File: src/rtl/fb_pkg.sv
// -----------------------------------------------------------------------------
// fb_pkg
// Shared frame-buffer definitions for the line rasterizer and the buffer copy
// logic: screen resolution, write-address width, the palette-width helper and
// the rasterizer state encoding.
// No ports (package).
// -----------------------------------------------------------------------------
package fb_pkg;

    localparam int X_RES  = 320;
    localparam int Y_RES  = 240;
    localparam int ADDR_W = $clog2(X_RES * Y_RES);

    // Rasterizer state encoding
    localparam logic [1:0] S_IDLE   = 2'd0;
    localparam logic [1:0] S_SETUP  = 2'd1;
    localparam logic [1:0] S_DRAW   = 2'd2;
    localparam logic [1:0] S_FINISH = 2'd3;

    // Palette id width: one spare bit above the minimum index width
    function automatic int color_w(input int number_colors);
        return $clog2(number_colors) + 1;
    endfunction

endpackage

File: src/rtl/line_rasterizer_if.sv
// -----------------------------------------------------------------------------
// line_rasterizer_if
// Request / back-buffer write bundle of the line rasterizer.
//   start, x0, y0, x1, y1, color : draw request (requester -> rasterizer)
//   stall                        : back-buffer write port busy
//   busy, done                   : rasterizer status
//   waddr, din, we               : back-buffer write port
// master = requester side, slave = rasterizer side.
// -----------------------------------------------------------------------------
interface line_rasterizer_if #(
    parameter int COLOR_W = 5,
    parameter int ADDR_W  = fb_pkg::ADDR_W
);
    logic               start;
    logic [8:0]         x0;
    logic [8:0]         x1;
    logic [7:0]         y0;
    logic [7:0]         y1;
    logic [COLOR_W-1:0] color;
    logic               stall;
    logic               busy;
    logic               done;
    logic [ADDR_W-1:0]  waddr;
    logic [COLOR_W-1:0] din;
    logic               we;

    modport master (
        output start, x0, x1, y0, y1, color, stall,
        input  busy, done, waddr, din, we
    );

    modport slave (
        input  start, x0, x1, y0, y1, color, stall,
        output busy, done, waddr, din, we
    );
endinterface

File: src/rtl/fb_addr.sv
// -----------------------------------------------------------------------------
// fb_addr
// Column-major frame-buffer address: addr = y + 240*x, built as
// (x<<8) - (x<<4) + y so no multiplier is needed. Shared with the
// front-buffer copy logic, so the 240-row layout is fixed here.
//   x    in  9      column
//   y    in  8      row
//   addr out AW     linear address
// -----------------------------------------------------------------------------
module fb_addr
    import fb_pkg::*;
#(
    parameter int AW = ADDR_W
) (
    input  logic [8:0]    x,
    input  logic [7:0]    y,
    output logic [AW-1:0] addr
);

    logic [17:0] x_ext_s;
    logic [17:0] sum_s;

    // 240*x + y via shift-and-subtract; 18 bits covers the largest 9-bit column
    always_comb begin
        x_ext_s = {9'd0, x};
        sum_s   = (x_ext_s << 4'd8) - (x_ext_s << 4'd4) + {10'd0, y};
        addr    = sum_s[AW-1:0];
    end

endmodule

File: src/rtl/line_rasterizer.sv
// -----------------------------------------------------------------------------
// line_rasterizer
// Draws one Bresenham line (all octants) into the back buffer, one pixel per
// cycle, honouring a write-port stall and clipping pixels outside the screen.
//   clk   in   1        single clock, rising edge
//   reset in   1        synchronous active-high reset
//   bus   slave         request, status and back-buffer write port
//                       (start, x0..y1, color, stall / busy, done, waddr, din, we)
// Timeline: start sampled in IDLE (cycle 0), SETUP in cycle 1, pixels from
// cycle 2, done pulses the cycle after the last pixel.
// -----------------------------------------------------------------------------
module line_rasterizer #(
    parameter int NUMBER_COLORS = 9,
    parameter int X_RES         = 320,
    parameter int Y_RES         = 240
) (
    input logic              clk,
    input logic              reset,
    line_rasterizer_if.slave bus
);
    import fb_pkg::*;

    localparam int COLOR_W = color_w(NUMBER_COLORS);
    localparam int AW      = $clog2(X_RES * Y_RES);
    localparam logic [9:0] X_LIM = 10'(X_RES);
    localparam logic [8:0] Y_LIM = 9'(Y_RES);

    logic [1:0]          state_r;
    logic [8:0]          x_r;
    logic [8:0]          x1_r;
    logic [7:0]          y_r;
    logic [7:0]          y1_r;
    logic [COLOR_W-1:0]  color_r;
    logic signed [11:0]  dx_r;
    logic signed [11:0]  dy_r;
    logic signed [11:0]  err_r;
    logic                sx_neg_r;
    logic                sy_neg_r;

    logic signed [11:0]  dx_abs_s;
    logic signed [11:0]  dy_abs_s;
    logic signed [11:0]  e2_s;
    logic signed [11:0]  err_step_s;
    logic                step_x_s;
    logic                step_y_s;
    logic [8:0]          x_step_s;
    logic [7:0]          y_step_s;
    logic                last_s;
    logic                emit_s;
    logic                on_screen_s;
    logic [AW-1:0]       addr_s;

    fb_addr #(.AW(AW)) u_fb_addr (
        .x    (x_r),
        .y    (y_r),
        .addr (addr_s)
    );

    // Endpoint distances for SETUP (magnitudes, zero-extended into the error width)
    always_comb begin
        if (x1_r >= x_r) begin
            dx_abs_s = {3'd0, x1_r - x_r};
        end else begin
            dx_abs_s = {3'd0, x_r - x1_r};
        end
        if (y1_r >= y_r) begin
            dy_abs_s = {4'd0, y1_r - y_r};
        end else begin
            dy_abs_s = {4'd0, y_r - y1_r};
        end
    end

    // Bresenham step: both axis decisions use the same e2, so a diagonal move
    // updates x, y and err together
    always_comb begin
        e2_s       = err_r <<< 4'd1;
        step_x_s   = (e2_s >= dy_r);
        step_y_s   = (e2_s <= dx_r);
        err_step_s = err_r + (step_x_s ? dy_r : 12'sd0) + (step_y_s ? dx_r : 12'sd0);
        if (step_x_s) begin
            x_step_s = sx_neg_r ? (x_r - 9'd1) : (x_r + 9'd1);
        end else begin
            x_step_s = x_r;
        end
        if (step_y_s) begin
            y_step_s = sy_neg_r ? (y_r - 8'd1) : (y_r + 8'd1);
        end else begin
            y_step_s = y_r;
        end
        last_s      = (x_r == x1_r) && (y_r == y1_r);
        emit_s      = (state_r == S_DRAW) && !bus.stall;
        on_screen_s = ({1'b0, x_r} < X_LIM) && ({1'b0, y_r} < Y_LIM);
    end

    // Write-port and status decode; reset silences everything in the same cycle
    always_comb begin
        bus.we    = 1'b0;
        bus.waddr = '0;
        bus.din   = '0;
        bus.busy  = 1'b0;
        bus.done  = 1'b0;
        if (!reset) begin
            bus.we   = emit_s && on_screen_s;
            bus.busy = (state_r == S_SETUP) || (state_r == S_DRAW);
            bus.done = (state_r == S_FINISH);
            if (bus.we) begin
                bus.waddr = addr_s;
                bus.din   = color_r;
            end else begin
                bus.waddr = '0;
                bus.din   = '0;
            end
        end else begin
            bus.we   = 1'b0;
            bus.busy = 1'b0;
            bus.done = 1'b0;
        end
    end

    // Control FSM and stepping datapath; stall freezes x, y and err in DRAW
    always_ff @(posedge clk) begin
        if (reset) begin
            state_r  <= S_IDLE;
            x_r      <= 9'd0;
            x1_r     <= 9'd0;
            y_r      <= 8'd0;
            y1_r     <= 8'd0;
            color_r  <= '0;
            dx_r     <= 12'sd0;
            dy_r     <= 12'sd0;
            err_r    <= 12'sd0;
            sx_neg_r <= 1'b0;
            sy_neg_r <= 1'b0;
        end else begin
            case (state_r)
                S_IDLE: begin
                    if (bus.start) begin
                        x_r     <= bus.x0;
                        y_r     <= bus.y0;
                        x1_r    <= bus.x1;
                        y1_r    <= bus.y1;
                        color_r <= bus.color;
                        state_r <= S_SETUP;
                    end else begin
                        state_r <= S_IDLE;
                    end
                end
                S_SETUP: begin
                    dx_r     <= dx_abs_s;
                    dy_r     <= -dy_abs_s;
                    err_r    <= dx_abs_s - dy_abs_s;
                    sx_neg_r <= (x1_r < x_r);
                    sy_neg_r <= (y1_r < y_r);
                    state_r  <= S_DRAW;
                end
                S_DRAW: begin
                    if (emit_s) begin
                        if (last_s) begin
                            state_r <= S_FINISH;
                        end else begin
                            x_r   <= x_step_s;
                            y_r   <= y_step_s;
                            err_r <= err_step_s;
                        end
                    end else begin
                        state_r <= S_DRAW;
                    end
                end
                S_FINISH: begin
                    state_r <= S_IDLE;
                end
                default: begin
                    state_r <= S_IDLE;
                end
            endcase
        end
    end

endmodule

File: src/flat_wrapper.sv
// flat-port wrapper written by rule: the top's interface ports become plain ports
module line_rasterizer_flat import fb_pkg::*;
#(
    parameter int NUMBER_COLORS = 9,
    parameter int X_RES         = 320,
    parameter int Y_RES         = 240
)
  (clk, reset, bus_start, bus_x0, bus_x1, bus_y0, bus_y1, bus_color, bus_stall, bus_busy, bus_done, bus_waddr, bus_din, bus_we);
  line_rasterizer_if #(.COLOR_W(5), .ADDR_W(17)) bus_i ();
  input logic clk;
  input logic reset;
  input wire logic [$bits(bus_i.start)-1:0] bus_start;
  input wire logic [$bits(bus_i.x0)-1:0] bus_x0;
  input wire logic [$bits(bus_i.x1)-1:0] bus_x1;
  input wire logic [$bits(bus_i.y0)-1:0] bus_y0;
  input wire logic [$bits(bus_i.y1)-1:0] bus_y1;
  input wire logic [$bits(bus_i.color)-1:0] bus_color;
  input wire logic [$bits(bus_i.stall)-1:0] bus_stall;
  output wire logic [$bits(bus_i.busy)-1:0] bus_busy;
  output wire logic [$bits(bus_i.done)-1:0] bus_done;
  output wire logic [$bits(bus_i.waddr)-1:0] bus_waddr;
  output wire logic [$bits(bus_i.din)-1:0] bus_din;
  output wire logic [$bits(bus_i.we)-1:0] bus_we;
  assign bus_i.start = bus_start;
  assign bus_i.x0 = bus_x0;
  assign bus_i.x1 = bus_x1;
  assign bus_i.y0 = bus_y0;
  assign bus_i.y1 = bus_y1;
  assign bus_i.color = bus_color;
  assign bus_i.stall = bus_stall;
  assign bus_busy = bus_i.busy;
  assign bus_done = bus_i.done;
  assign bus_waddr = bus_i.waddr;
  assign bus_din = bus_i.din;
  assign bus_we = bus_i.we;
  line_rasterizer #(.NUMBER_COLORS(NUMBER_COLORS), .X_RES(X_RES), .Y_RES(Y_RES)) u_core (.clk(clk), .reset(reset), .bus(bus_i));
endmodule
File: config.mk
export PLATFORM = ihp-sg13g2
export DESIGN_NAME = line_rasterizer_flat
export DESIGN_NICKNAME = d
export VERILOG_FILES = /design/src/rtl/fb_pkg.sv /design/src/rtl/line_rasterizer_if.sv /design/src/rtl/fb_addr.sv /design/src/rtl/line_rasterizer.sv /design/src/flat_wrapper.sv
export SDC_FILE = /design/constraint.sdc
export NUM_CORES = 1
export LEC_CHECK = 0
export ABC_AREA = 1
export BUFFER_PORTS_ARGS = -buffer_cell sg13g2_buf_2
export CAP_MARGIN = 30
export CORE_MARGIN = 20
export CORE_UTILIZATION = 55
export DETAILED_ROUTE_END_ITERATION = 16
export PLACE_DENSITY = 0.83
export SLEW_MARGIN = 20
export SYNTH_ARGS = -nofsm -noshare
export SYNTH_HDL_FRONTEND = slang
export SYNTH_HIERARCHICAL = 1
export SYNTH_SLANG_ARGS = --single-unit
File: constraint.sdc
create_clock -name clk -period 3.7 [get_ports clk]
set_input_delay 0.74 -clock clk [delete_from_list [all_inputs] [get_ports clk]]
set_output_delay 0.74 -clock clk [all_outputs]
set_load 0.02 [all_outputs]
# --- Yosys cells after proc, flatten, opt, wreduce, memory -nomap -nowiden ---
# Index checks and enable logic that the tools add are counted.
# Widths: inputs -> output; s select.
classes:
  div: 0
  addsub: 14
  n_reduce_logical: 13
  n_shift: 0
  n_mul: 0
  mux: 30
  order_cmp: 8
  n_eq_ne: 11
  bitwise_logic: 0
ops:
  columns: ["cell", "n"]
  rows:
  - ["$mux 9", 6]
  - ["$mux 12", 4]
  - ["$mux 8", 6]
  - ["$mux 17", 2]
  - ["$add 12x12->12", 2]
  - ["$pmux 12 s2", 1]
  - ["$pmux 9 s2", 1]
  - ["$sub 9x9->9", 2]
  - ["$add 17x8->17", 1]
  - ["$sub 17x13->17", 1]
  - ["$pmux 8 s2", 1]
  - ["$sub 8x8->8", 2]
  - ["$ge 12x12->1", 1]
  - ["$le 12x12->1", 1]
  - ["$neg 8->12", 1]
  - ["$sub 12x9->12", 1]
  - ["$mux 5", 2]
  - ["$reduce_and 5->1", 2]
  - ["$add 9x1->9 const B", 1]
  - ["$eq 9x9->1", 1]
  - ["$ge 9x9->1", 1]
  - ["$lt 9x9->1", 1]
  - ["$lt 9x9->1 const B", 1]
  - ["$sub 9x1->9 const B", 1]
  - ["other kinds (21)", 33]
word_totals:
  mem_count: 0
  ram_bits: 0
  register_bits: 79
  rom_bits: 0
  elab_cells: 87
  latchBits: 0

# --- Depth between registers and ports, before layout ---
# Gate-level depths: netlist (run 1).
logic_depth:
  word_depth: 7
  depth_mapped: 38
  ltp_nobuf: 38

# --- By module ---
# Netlist (run 1), hierarchy kept.
modules_own_cells:
  columns: ["mod", "area_each_um2", "n_inst", "cells_each"]
  rows:
  - ["line_rasterizer", 11149.0, 1, 924]
  - ["fb_addr", 707.5, 1, 80]

# --- Least setup slack after synthesis (run 1) ---
# No wires, ideal clock.
synth_path:
  kind: "reg2reg"
  startpoint: "register u_core.x_r[2]"
  endpoint: "register u_core.err_r[10]"
  slack_ns: 1.396
  synth_period_minus_slack_ns: 2.304
  setup_time_ns: 0.123
  path_buffers: 0
  path_stages_with_launch: 27
  t_arrival_ns: 2.181
  cell_sequence: "dfrbpq_1 > nor2_2 > nor2_2 > nand2_2 > o21ai_1 > a21o_1 > nand2_2 > nand3_1 > nand3b_1 > nand2_2 > nand2_2 > o21ai_1 > xnor2_1 > xnor2_1 > nor2_1 > nor2_2 > nor2_1 > or2_1 > nand2_2 > nand3_1 > nand3_1 > nand3_1 > nand3_1 > nand2_2 > nor2b_2 > nor2_2 > a21oi_2"
synth_via:
  elab_chain_cells: 4
  word_cells_on_any_way: 10
  cone_classes: "3 x add/sub; 1 x order compare; 2 x eq/ne; 2 x mux; 2 x reduce/logical"
synth_lines:
  columns: ["item", "line", "text"]
  rows:
  - ["start, declared", "line_rasterizer.sv:29", "logic [8:0] x_r;"]
  - ["start signal, assigned", "line_rasterizer.sv:138", "x_r <= bus.x0;"]
  - ["start signal, assigned", "line_rasterizer.sv:161", "x_r <= x_step_s;"]
  - ["$sub 9x9->9, or another cell as far along", "line_rasterizer.sv:64", "dx_abs_s = {3'd0, x_r - x1_r};"]
  - ["$mux 9 / $logic_and 1x1->1 (equally long branches)", "line_rasterizer.sv:61, line_rasterizer.sv:90", null]
  - ["$sub 12x9->12 / $ne 2x2->1 (equally long branches)", null, null]
  - ["$pmux 12 s2 / $reduce_and 3->1 (equally long branches)", null, null]
  - ["end signal, assigned", "line_rasterizer.sv:151", "err_r <= dx_abs_s - dy_abs_s;"]
  - ["end signal, assigned", "line_rasterizer.sv:163", "err_r <= err_step_s;"]
  - ["end, declared", "line_rasterizer.sv:36", "logic signed [11:0] err_r;"]
# Several ways; a longest one is shown, not always the timed one.
# A chain may end at the register's enable or synchronous reset.

# --- Worst setup path after layout (run 1) ---
layout_path:
  startpoint: "register u_core.y_r[3]"
  endpoint: "register u_core.err_r[2]"
layout_via:
  elab_chain_cells: 4
  word_cells_on_any_way: 8
  cone_classes: "1 x add/sub; 1 x order compare; 2 x eq/ne; 2 x mux; 2 x reduce/logical"
layout_lines:
  columns: ["item", "line", "text"]
  rows:
  - ["start, declared", "line_rasterizer.sv:31", "logic [7:0] y_r;"]
  - ["start signal, assigned", "line_rasterizer.sv:139", "y_r <= bus.y0;"]
  - ["start signal, assigned", "line_rasterizer.sv:162", "y_r <= y_step_s;"]
  - ["$ge 8x8->1 / $eq 8x8->1 (equally long branches)", "line_rasterizer.sv:66, line_rasterizer.sv:90", null]
  - ["$mux 8 / $logic_and 1x1->1 (equally long branches)", "line_rasterizer.sv:66, line_rasterizer.sv:90", null]
  - ["$sub 12x9->12 / $ne 2x2->1 (equally long branches)", null, null]
  - ["$pmux 12 s2 / $reduce_and 3->1 (equally long branches)", null, null]
# Several ways; a longest one is shown, not always the timed one.

==> flow_summary.ini, run 1 <==
[run_status]
status = finished, violations left
violations = fanout limit

[synthesis]
synthCells = 1004
synth_area_um2 = 11900
yosys.cell_types.count = 35
ys_seq_area_frac = 0.297
yosysWarnings = 5
synth_ff_type = dfrbpq_1
ys_ff_latch = 72
postSynthAreaPerCell_um2 = 11.8

[power_and_ir_drop]
ir_worst_vdd_uv = 9660
comb_power_share = 0.405
pwr-share-clk = 0.253
p_seq_frac = 0.342
p_total_mw = 3.70
p_sw_mw = 1.27
swShare = 0.343
p_int_mw = 2.43
total_leakage_power_nw = 521
p_per_area_nw_per_um2 = 269

[clock_tree]
cts-root-buf = buf_8
htree_levels = 4
ctsResizeCount = 0
clock_path_buffers = 2
clock_latency_ps = 300
cts_made_buffers = 17
hold_buffers = 0
post-cts-setup-buffers = 0
clkSlewWorstSetupHoldPaths_ps = 30
cts_tree = done
clock-sinks = 72

[sta]
finalMaxSlewViolations = 0
rsz0062_at_grt = no
setup_tns_ps = 0
hold_violations = 0
period_share = 0.819
drv_fanout = 1
fin_crit_ps = 3030
tightest_slew_ps = 449
relSlewSlack = 0.821
finalSetupViolCount = 0
hold_ws_ps = 288
fmax_mhz = 330
clock_skew_ps = 4.34
setup_slack_ps = 671

[critical_path]
crit_fanout = 8
crit_path_end_kind = flop
cp-start-kind = flop
r2r_cells = 23
required_ps = 3850
critical_path_class = flop to flop
critPathArrivalTime_ps = 3180

[flow_run]
maxCapViolations = 0

[cells_and_area]
fin_area_um2 = 13800
layout-drive-gt1-share = 0.159
stdcell_count = 1179
antenna_cells = 0
fin_util = 0.655
area_growth_pct = 16.1
nets = 1216
nFillCells = 1145

[worst_hold_path]
hp-class = flop to flop
hold_depth = 2

[floorplanning]
die_y_um = 187
well_tap_count = 0
die_area_um2 = 34900
start_util = 0.564
pin_count = 68
core_um2 = 21000
die_w_um = 187
row_count = 38

[global_routing]
grt_max_degree = 17
grt_usage = 0.0965
grt_pass1_vias = 6430
grt_antenna_before_repair = 0
grt_first_pass_wirelength_um = 39000
grt_overflow = 0

[place]
dpl_worst_slack_ps = 791
hpwlAfterDp_um = 19300
portBuffers = 67
dpl_cell_area_um2 = 13000
routabilityCongestion = 0.550
place_inst = 1154

[drt]
totalWireLength_um = 24200
drt-pass1-iter-count = 4
drtIter0Drc = 417
routed_via_density = 5.73
vias = 6752
routedWlPerCell_um = 20.5
drtAntennaViolNets = 0
drc_errors = 0
[power groups by stage]
stage	Clock, mW	Sequential [mW]	Combinational (mW)
global placement	0	1.27	1.44
CTS	0.943	1.27	1.48
global route	0.977	1.28	1.67
floorplan	0	1.26	1.22
detailed placement	0	1.28	1.47
finish	0.936	1.27	1.50
[worst paths after layout]
check                    startpoint           endpoint  slack, ps
setup / recovery      u_core/y_r[3]    u_core/err_r[2]        670
hold / removal    u_core/color_r[4]  u_core/color_r[4]        290
setup reg to reg      u_core/y_r[3]    u_core/err_r[2]        670
hold reg to reg   u_core/color_r[4]  u_core/color_r[4]        290
[synthesized netlist by cell type (9+ instances only)]
cell type / number / share of area
xnor2_1: 45 / 0.055
nand2_2: 36 / 0.033
a21oi_2: 9 / 0.011
nand2_1: 112 / 0.069
nor2_2: 28 / 0.026
nor2b_1: 31 / 0.024
nand3_1: 33 / 0.025
inv_1: 122 / 0.056
inv_2: 13 / 0.0080
nand2b_1: 18 / 0.014
nor2_1: 97 / 0.059
o21ai_1: 119 / 0.091
nor3_1: 12 / 0.0092
xor2_1: 19 / 0.023
and2_1: 11 / 0.0084
buf_1: 35 / 0.021
dfrbpq_1: 72 / 0.30
a22oi_1: 17 / 0.016
a21oi_1: 125 / 0.096
[critical path, cell delays in order (launching register included)]
cell,delay (ps)
dfrbpq_1,240
nor2b_2,180
nor2_2,80
inv_1,50
nor2_2,40
a21o_2,140
nand2_2,40
nand2_2,90
mux2_2,180
nor2_1,40
a221oi_1,210
o21ai_1,140
xnor2_1,180
nor2_2,100
nand2_2,80
nor2_2,70
inv_1,40
o21ai_1,200
nand2_2,170
inv_4,50
buf_1,140
buf_1,200
a21oi_1,80
a221oi_1,140
[metal layers]
metal   wire (um)  vias to the layer above  global-route usage
Metal1          -                     3587                   -
Metal2      12600                     2978               0.247
Metal3      10300                      182               0.145
Metal4       1270                        5             0.00650
Metal5         41                        -                   0
[cell type report]
| type | instances | area (um^2) | share of cell area |
|---|---|---|---|
| multi-input combinational | 748 | 7110 | 0.516 |
| sequential | 72 | 3530 | 0.256 |
| timing repair buffer | 122 | 1010 | 0.0731 |
| inverter | 140 | 813 | 0.0590 |
| clock buffer | 17 | 749 | 0.0544 |
| tie | 72 | 523 | 0.0380 |
| clock inverter | 8 | 43.5 | 0.00316 |
[kinds of logic (layout without fill, tap and decap cells)]
family / count (synthesis) / after routing / synth area share
xor+xnor: 64 / 64 / 0.0784
compound gates: 286 / 286 / 0.232
simple gates: 396 / 396 / 0.286
other cells: 1 / 72 / 0.000612
buf+inv: 183 / 287 / 0.103
mux: 2 / 2 / 0.00321
flops: 72 / 72 / 0.297
[flip-flops by register name, indices dropped and copies added (netlist names)]
register	flops
u_core/sy_neg_r	1
u_core/state_r	2
u_core/y_r	8
u_core/sx_neg_r	1
u_core/y1_r	8
u_core/dx_r	9
u_core/dy_r	9
u_core/x1_r	9
u_core/color_r	5
u_core/err_r	11
u_core/x_r	9
[placed cells by master (no fill, tap or decap), drive strengths merged, types with 39 or more instances in the layout]
master / n
dfrbpq: 72
tiehi: 72
inv: 148
nand2: 148
xnor2: 45
nor2: 125
nor2b: 39
o21ai: 119
buf: 139
a21oi: 134
(Power assumes the default switching activity.)
==> run 2: changes to the inputs <==
- clock period: 3.7 -> 2.8 ns (I/O delays scaled with it)
==> run 2 against run 1 <==
The flow still finishes with violations (fanout limit). Global-route usage down 0.22 points. Sequential share of layout area is 0.43 points lower. Clock skew up 11 ps. Routed wire length increased by 1.5%. Largest power group unchanged. Highest routed layer unchanged.
==> flow_summary.ini, run 2 (same netlist as run 1, synthesis figures left out) <==
[worst_hold_path]
hp-class = flop to flop
min_to = u_core/color_r[0]
hold_depth = 2
min-delay-start = u_core/color_r[0]

[floorplanning]
start_util = 0.564
row_count = 38
core_um2 = 21000
well_tap_count = 0
die_area_um2 = 34900
die_y_um = 187
die_w_um = 187
pin_count = 68

[clock_tree]
htree_levels = 4
clock_path_buffers = 2
cts-root-buf = buf_8
cts_tree = done
clock-sinks = 72
clock_latency_ps = 300
cts_made_buffers = 17
clkSlewWorstSetupHoldPaths_ps = 30

[power_and_ir_drop]
total_leakage_power_nw = 513
p_total_mw = 5.04
p_per_area_nw_per_um2 = 359
ir_worst_vdd_uv = 10400

[drt]
routed_via_density = 5.65
routedWlPerCell_um = 20.3
drc_errors = 0
drt-pass1-iter-count = 5
drtAntennaViolNets = 0
vias = 6857
totalWireLength_um = 24600
drtIter0Drc = 452

[sta]
clock_skew_ps = 15.0
fin_crit_ps = 2650
fmax_mhz = 377
setup_tns_ps = 0
finalMaxSlewViolations = 0
tightest_slew_ps = 395
hold_violations = 0
finalSetupViolCount = 0
drv_fanout = 1
period_share = 0.947
relSlewSlack = 0.842
setup_slack_ps = 148
hold_ws_ps = 289

[critical_path]
critical_path_class = flop to flop
timing.rr.start = u_core/x_r[2]
required_ps = 2980
r2r_end = u_core/err_r[10]
crit_fanout = 5
rrSetupSlack_ps = 150
crit_path_end_kind = flop
critPathArrivalTime_ps = 2830
cp-start-kind = flop
r2r_cells = 27

[cells_and_area]
layout_commonest_cell = inv_1
stdcell_count = 1213
nFillCells = 1110
antenna_cells = 0
fin_area_um2 = 14100
layout_common_cells = inv_1, a21oi_1, o21ai_1
largest_reg_flops = 11
fin_util = 0.668
nets = 1250
layout-drive-gt1-share = 0.168
area_growth_pct = 18.5
top_register = u_core/err_r

[run_status]
status = finished, violations left
violations = fanout limit

[global_routing]
grt_usage = 0.0944
grt_pass1_vias = 6550
grt_max_degree = 17
grt_overflow = 0
grt_first_pass_wirelength_um = 38500
grt_antenna_before_repair = 0

[place]
portBuffers = 67
routabilityCongestion = 0.551
hpwlAfterDp_um = 19500
dpl_cell_area_um2 = 13000
dpl_worst_slack_ps = 22.3
place_inst = 1159

[flow_run]
maxCapViolations = 0
[run 2: changes by cell type in the layout (fill, tap and decap cells not counted)]
cell,previous run,this run
nor2_2,28,29
buf_2,67,74
a21oi_1,125,123
buf_1,55,82
dfrbpq_1,72,65
dfrbpq_2,0,7
nor2_1,97,96
a21oi_2,9,11
[run 2: critical path: stages, from the launching register on]
cell      delay [ps]
dfrbpq_2         210
inv_2             40
nor2_2            40
nor2_2            80
nand2_2           80
o21ai_1          160
a21o_1           180
nand2_2           60
nand3_1           50
nand3b_1         100
nand2_2           90
nand2_2           60
o21ai_1           60
xnor2_1          170
xnor2_1          120
nor2_1            90
nor2_2            50
nor2_1            80
or2_1            110
nand2_2           70
nand3_1           70
nand3_1          110
nand3_1           80
nand3_1          100
nand2_2           60
nor2b_2           40
nor2_2           120
a21oi_2           80
[run 2: worst max-delay path by stage]
stage                              from          endpoint  slack, ps  cells after the start
after floorplan           u_core/x_r[2]  u_core/err_r[10]        500                     26
after global placement    u_core/y_r[2]     u_core/y_r[2]        160                     23
after detailed placement  u_core/y_r[3]   u_core/err_r[2]         20                     22
after CTS                 u_core/y_r[3]     u_core/y_r[1]         20                     24
after global routing      u_core/y_r[3]     u_core/x_r[4]        -50                     24
final                     u_core/x_r[2]  u_core/err_r[10]        150                     27
[run 2: repair_timing]
action                     in CTS  in global routing
setup endpoints to repair       2                 28
pin swaps                       1                 16
resized for setup               0                 16
hold buffers                    0                  0
setup buffers                   1                 28
[run 2: power breakdown]
part           internal [mW]  switching (mW)  total (mW)
combinational          0.844            1.29        2.14
clock                  0.863           0.367        1.23
sequential              1.58          0.0938        1.68
[run 2: cell type report]
class / count / area (um^2) / area share
repair buffers: 156 / 1270 / 0.0901
clock inverters: 8 / 43.5 / 0.00310
clock buffers: 17 / 749 / 0.0533
tie cells: 72 / 523 / 0.0372
flip-flops and latches: 72 / 3540 / 0.252
inverters: 140 / 813 / 0.0578
multi-input cells: 748 / 7120 / 0.507
[run 2: metal layers]
metal / wire [um] / global-route usage
Metal2: 13000 / 0.237
Metal3: 10400 / 0.148
Metal4: 1160 / 0.00260
Metal5: 1 / 0
==> run 3: changes to the inputs <==
- CELL_PAD_IN_SITES_DETAIL_PLACEMENT: unset -> 2
- CELL_PAD_IN_SITES_GLOBAL_PLACEMENT: unset -> 2
- CORE_UTILIZATION: 55 -> 37
- MAX_ROUTING_LAYER: unset -> Metal4
- PLACE_DENSITY: 0.83 -> 0.9
- SETUP_SLACK_MARGIN: unset -> 0.3
==> run 3 against run 2 <==
The flow finishes with violations (fanout limit, setup timing). Total power rose by 17%. Global-route usage rose by 5.5 points. Worst hold slack improved by 3.8 ps. Maximum frequency fell by 8.0%. Clock skew fell by 9.8 ps. Sequential share of layout area fell by 1.9 points. Core utilization fell by 17 points. Sequential cell count did not move. Setup slack got worse by 230 ps. Final cell count rose by 10%.
==> flow_summary.ini, run 3 (same netlist as run 1, synthesis figures left out) <==
[run_status]
status = finished, violations left
violations = fanout limit, setup timing

[critical_path]
critPathArrivalTime_ps = 3060
crit_path_end_kind = flop
r2r_cells = 25
path_depth = 25
cp_top_family = simple AND/OR/NAND/NOR gates
crit_buf_inv = 7
crit_fanout = 5
required_ps = 2980
crit_top_cell = nor2_2
cp-start-kind = flop
slowest_delay_ps = 200
critical_path_class = flop to flop
cp_slowest_cell = dfrbpq_1

[power_and_ir_drop]
pwr-share-clk = 0.221
ir_worst_vdd_uv = 9460
swShare = 0.396
comb_power_share = 0.490
p_int_mw = 3.55
total_leakage_power_nw = 1040
p_sw_mw = 2.33
p_seq_frac = 0.289
p_per_area_nw_per_um2 = 383

[place]
routabilityCongestion = 0.674
portBuffers = 67
dpl_cell_area_um2 = 13100
hpwlAfterDp_um = 25600
place_inst = 1165

[cells_and_area]
layout_common_cells = buf_1, o21ai_1, inv_1, a21oi_1, nand2_1
antenna_cells = 0
nets = 1371
stdcell_count = 1334
area_growth_pct = 29.3
largest_reg_flops = 11
layout_commonest_cell = buf_1
layout-drive-gt1-share = 0.211
fin_util = 0.494
fin_area_um2 = 15300
top_register = u_core/err_r

[sta]
hold_violations = 0
finalMaxSlewViolations = 0
fin_crit_ps = 2880
fmax_mhz = 347
clock_skew_ps = 5.24
tightest_slew_ps = 511
setup_slack_ps = -82.7
rsz0062_at_grt = yes
hold_ws_ps = 293
drv_fanout = 1
relSlewSlack = 0.796
period_share = 1.03
finalSetupViolCount = 27

[worst_hold_path]
hold_depth = 2
hp-class = flop to flop

[floorplanning]
row_count = 46
core_um2 = 31000
die_w_um = 219
well_tap_count = 0
start_util = 0.382
die_y_um = 219
die_area_um2 = 48000
pin_count = 68

[clock_tree]
clkSlewWorstSetupHoldPaths_ps = 30
clock_latency_ps = 310
htree_levels = 4
hold_buffers = 0
cts_tree = done
cts-root-buf = buf_8
clock-sinks = 72
cts_made_buffers = 17
clock_path_buffers = 2

[global_routing]
grt_max_degree = 17
grt_usage = 0.149
grt_first_pass_wirelength_um = 59400
grt_overflow = 0
grt_antenna_before_repair = 0
grt_pass1_vias = 8047

[drt]
totalWireLength_um = 45500
drt-pass1-iter-count = 5
routedWlPerCell_um = 34.1
drtAntennaViolNets = 0
drc_errors = 0
vias = 8532
drtIter0Drc = 621
routed_via_density = 6.40

[flow_run]
maxCapViolations = 0
[run 3: changes by cell type in the layout (fill, tap and decap cells not counted), sizes merged]
| cell | delta |
|---|---|
| buf | +121 |
[run 3: through the flow]
step                      setup TNS, ps  setup WS, ps  power [mW]
final                             -1060         -82.7        5.88
after global routing              -6020          -305        6.17
after CTS                             0           294        5.32
after detailed placement          -62.2         -60.1        3.78
after global placement                0          69.7        3.69
after floorplan                       0           496        3.27
[run 3: path summary, 6_finish.rpt]
kind                      from           endpoint  slack [ps]
max             u_core/y1_r[4]      u_core/y_r[5]         -80
min          u_core/color_r[4]  u_core/color_r[4]         290
max reg2reg     u_core/y1_r[4]      u_core/y_r[5]         -80
min reg2reg  u_core/color_r[4]  u_core/color_r[4]         290
[run 3: power groups by stage]
stage	Combinational, mW	Clock, mW	Sequential [mW]
finish	2.88	1.30	1.70
global route	3.10	1.36	1.71
floorplan	1.61	0	1.66
global placement	2.00	0	1.68
detailed placement	2.09	0	1.69
CTS	2.37	1.27	1.69
[run 3: per-layer routing]
metal / global-route usage / vias up / routed length, um
Metal1: - / 3887 / -
Metal2: 0.299 / 4272 / 26000
Metal3: 0.148 / 373 / 16800
Metal4: 0.00193 / 0 / 2780
Metal5: - / - / 0
[run 3: what timing repair did]
action | 4_1_cts | 5_1_grt
resized for setup | 64 | 45
pin swaps | 42 | 40
setup endpoints to repair | 33 | 38
gates cloned | 0 | 0
setup buffers | 92 | 52
[run 3: final cells by class]
class,instances,area (um^2)
clock buffers,17,749
clock inverters,8,43.5
fillers,2165,15700
inverters,140,842
multi-input cells,748,7260
flip-flops and latches,72,3560
tie cells,72,523
repair buffers,277,2350
[run 3: worst register-to-register path: cells and delay by family, from the launching register on]
family / cells / stage delay [ps]
buf+inv: 7 / 690
mux: 1 / 200
xor+xnor: 1 / 190
flops: 1 / 200
compound gates: 6 / 630
simple gates: 10 / 860
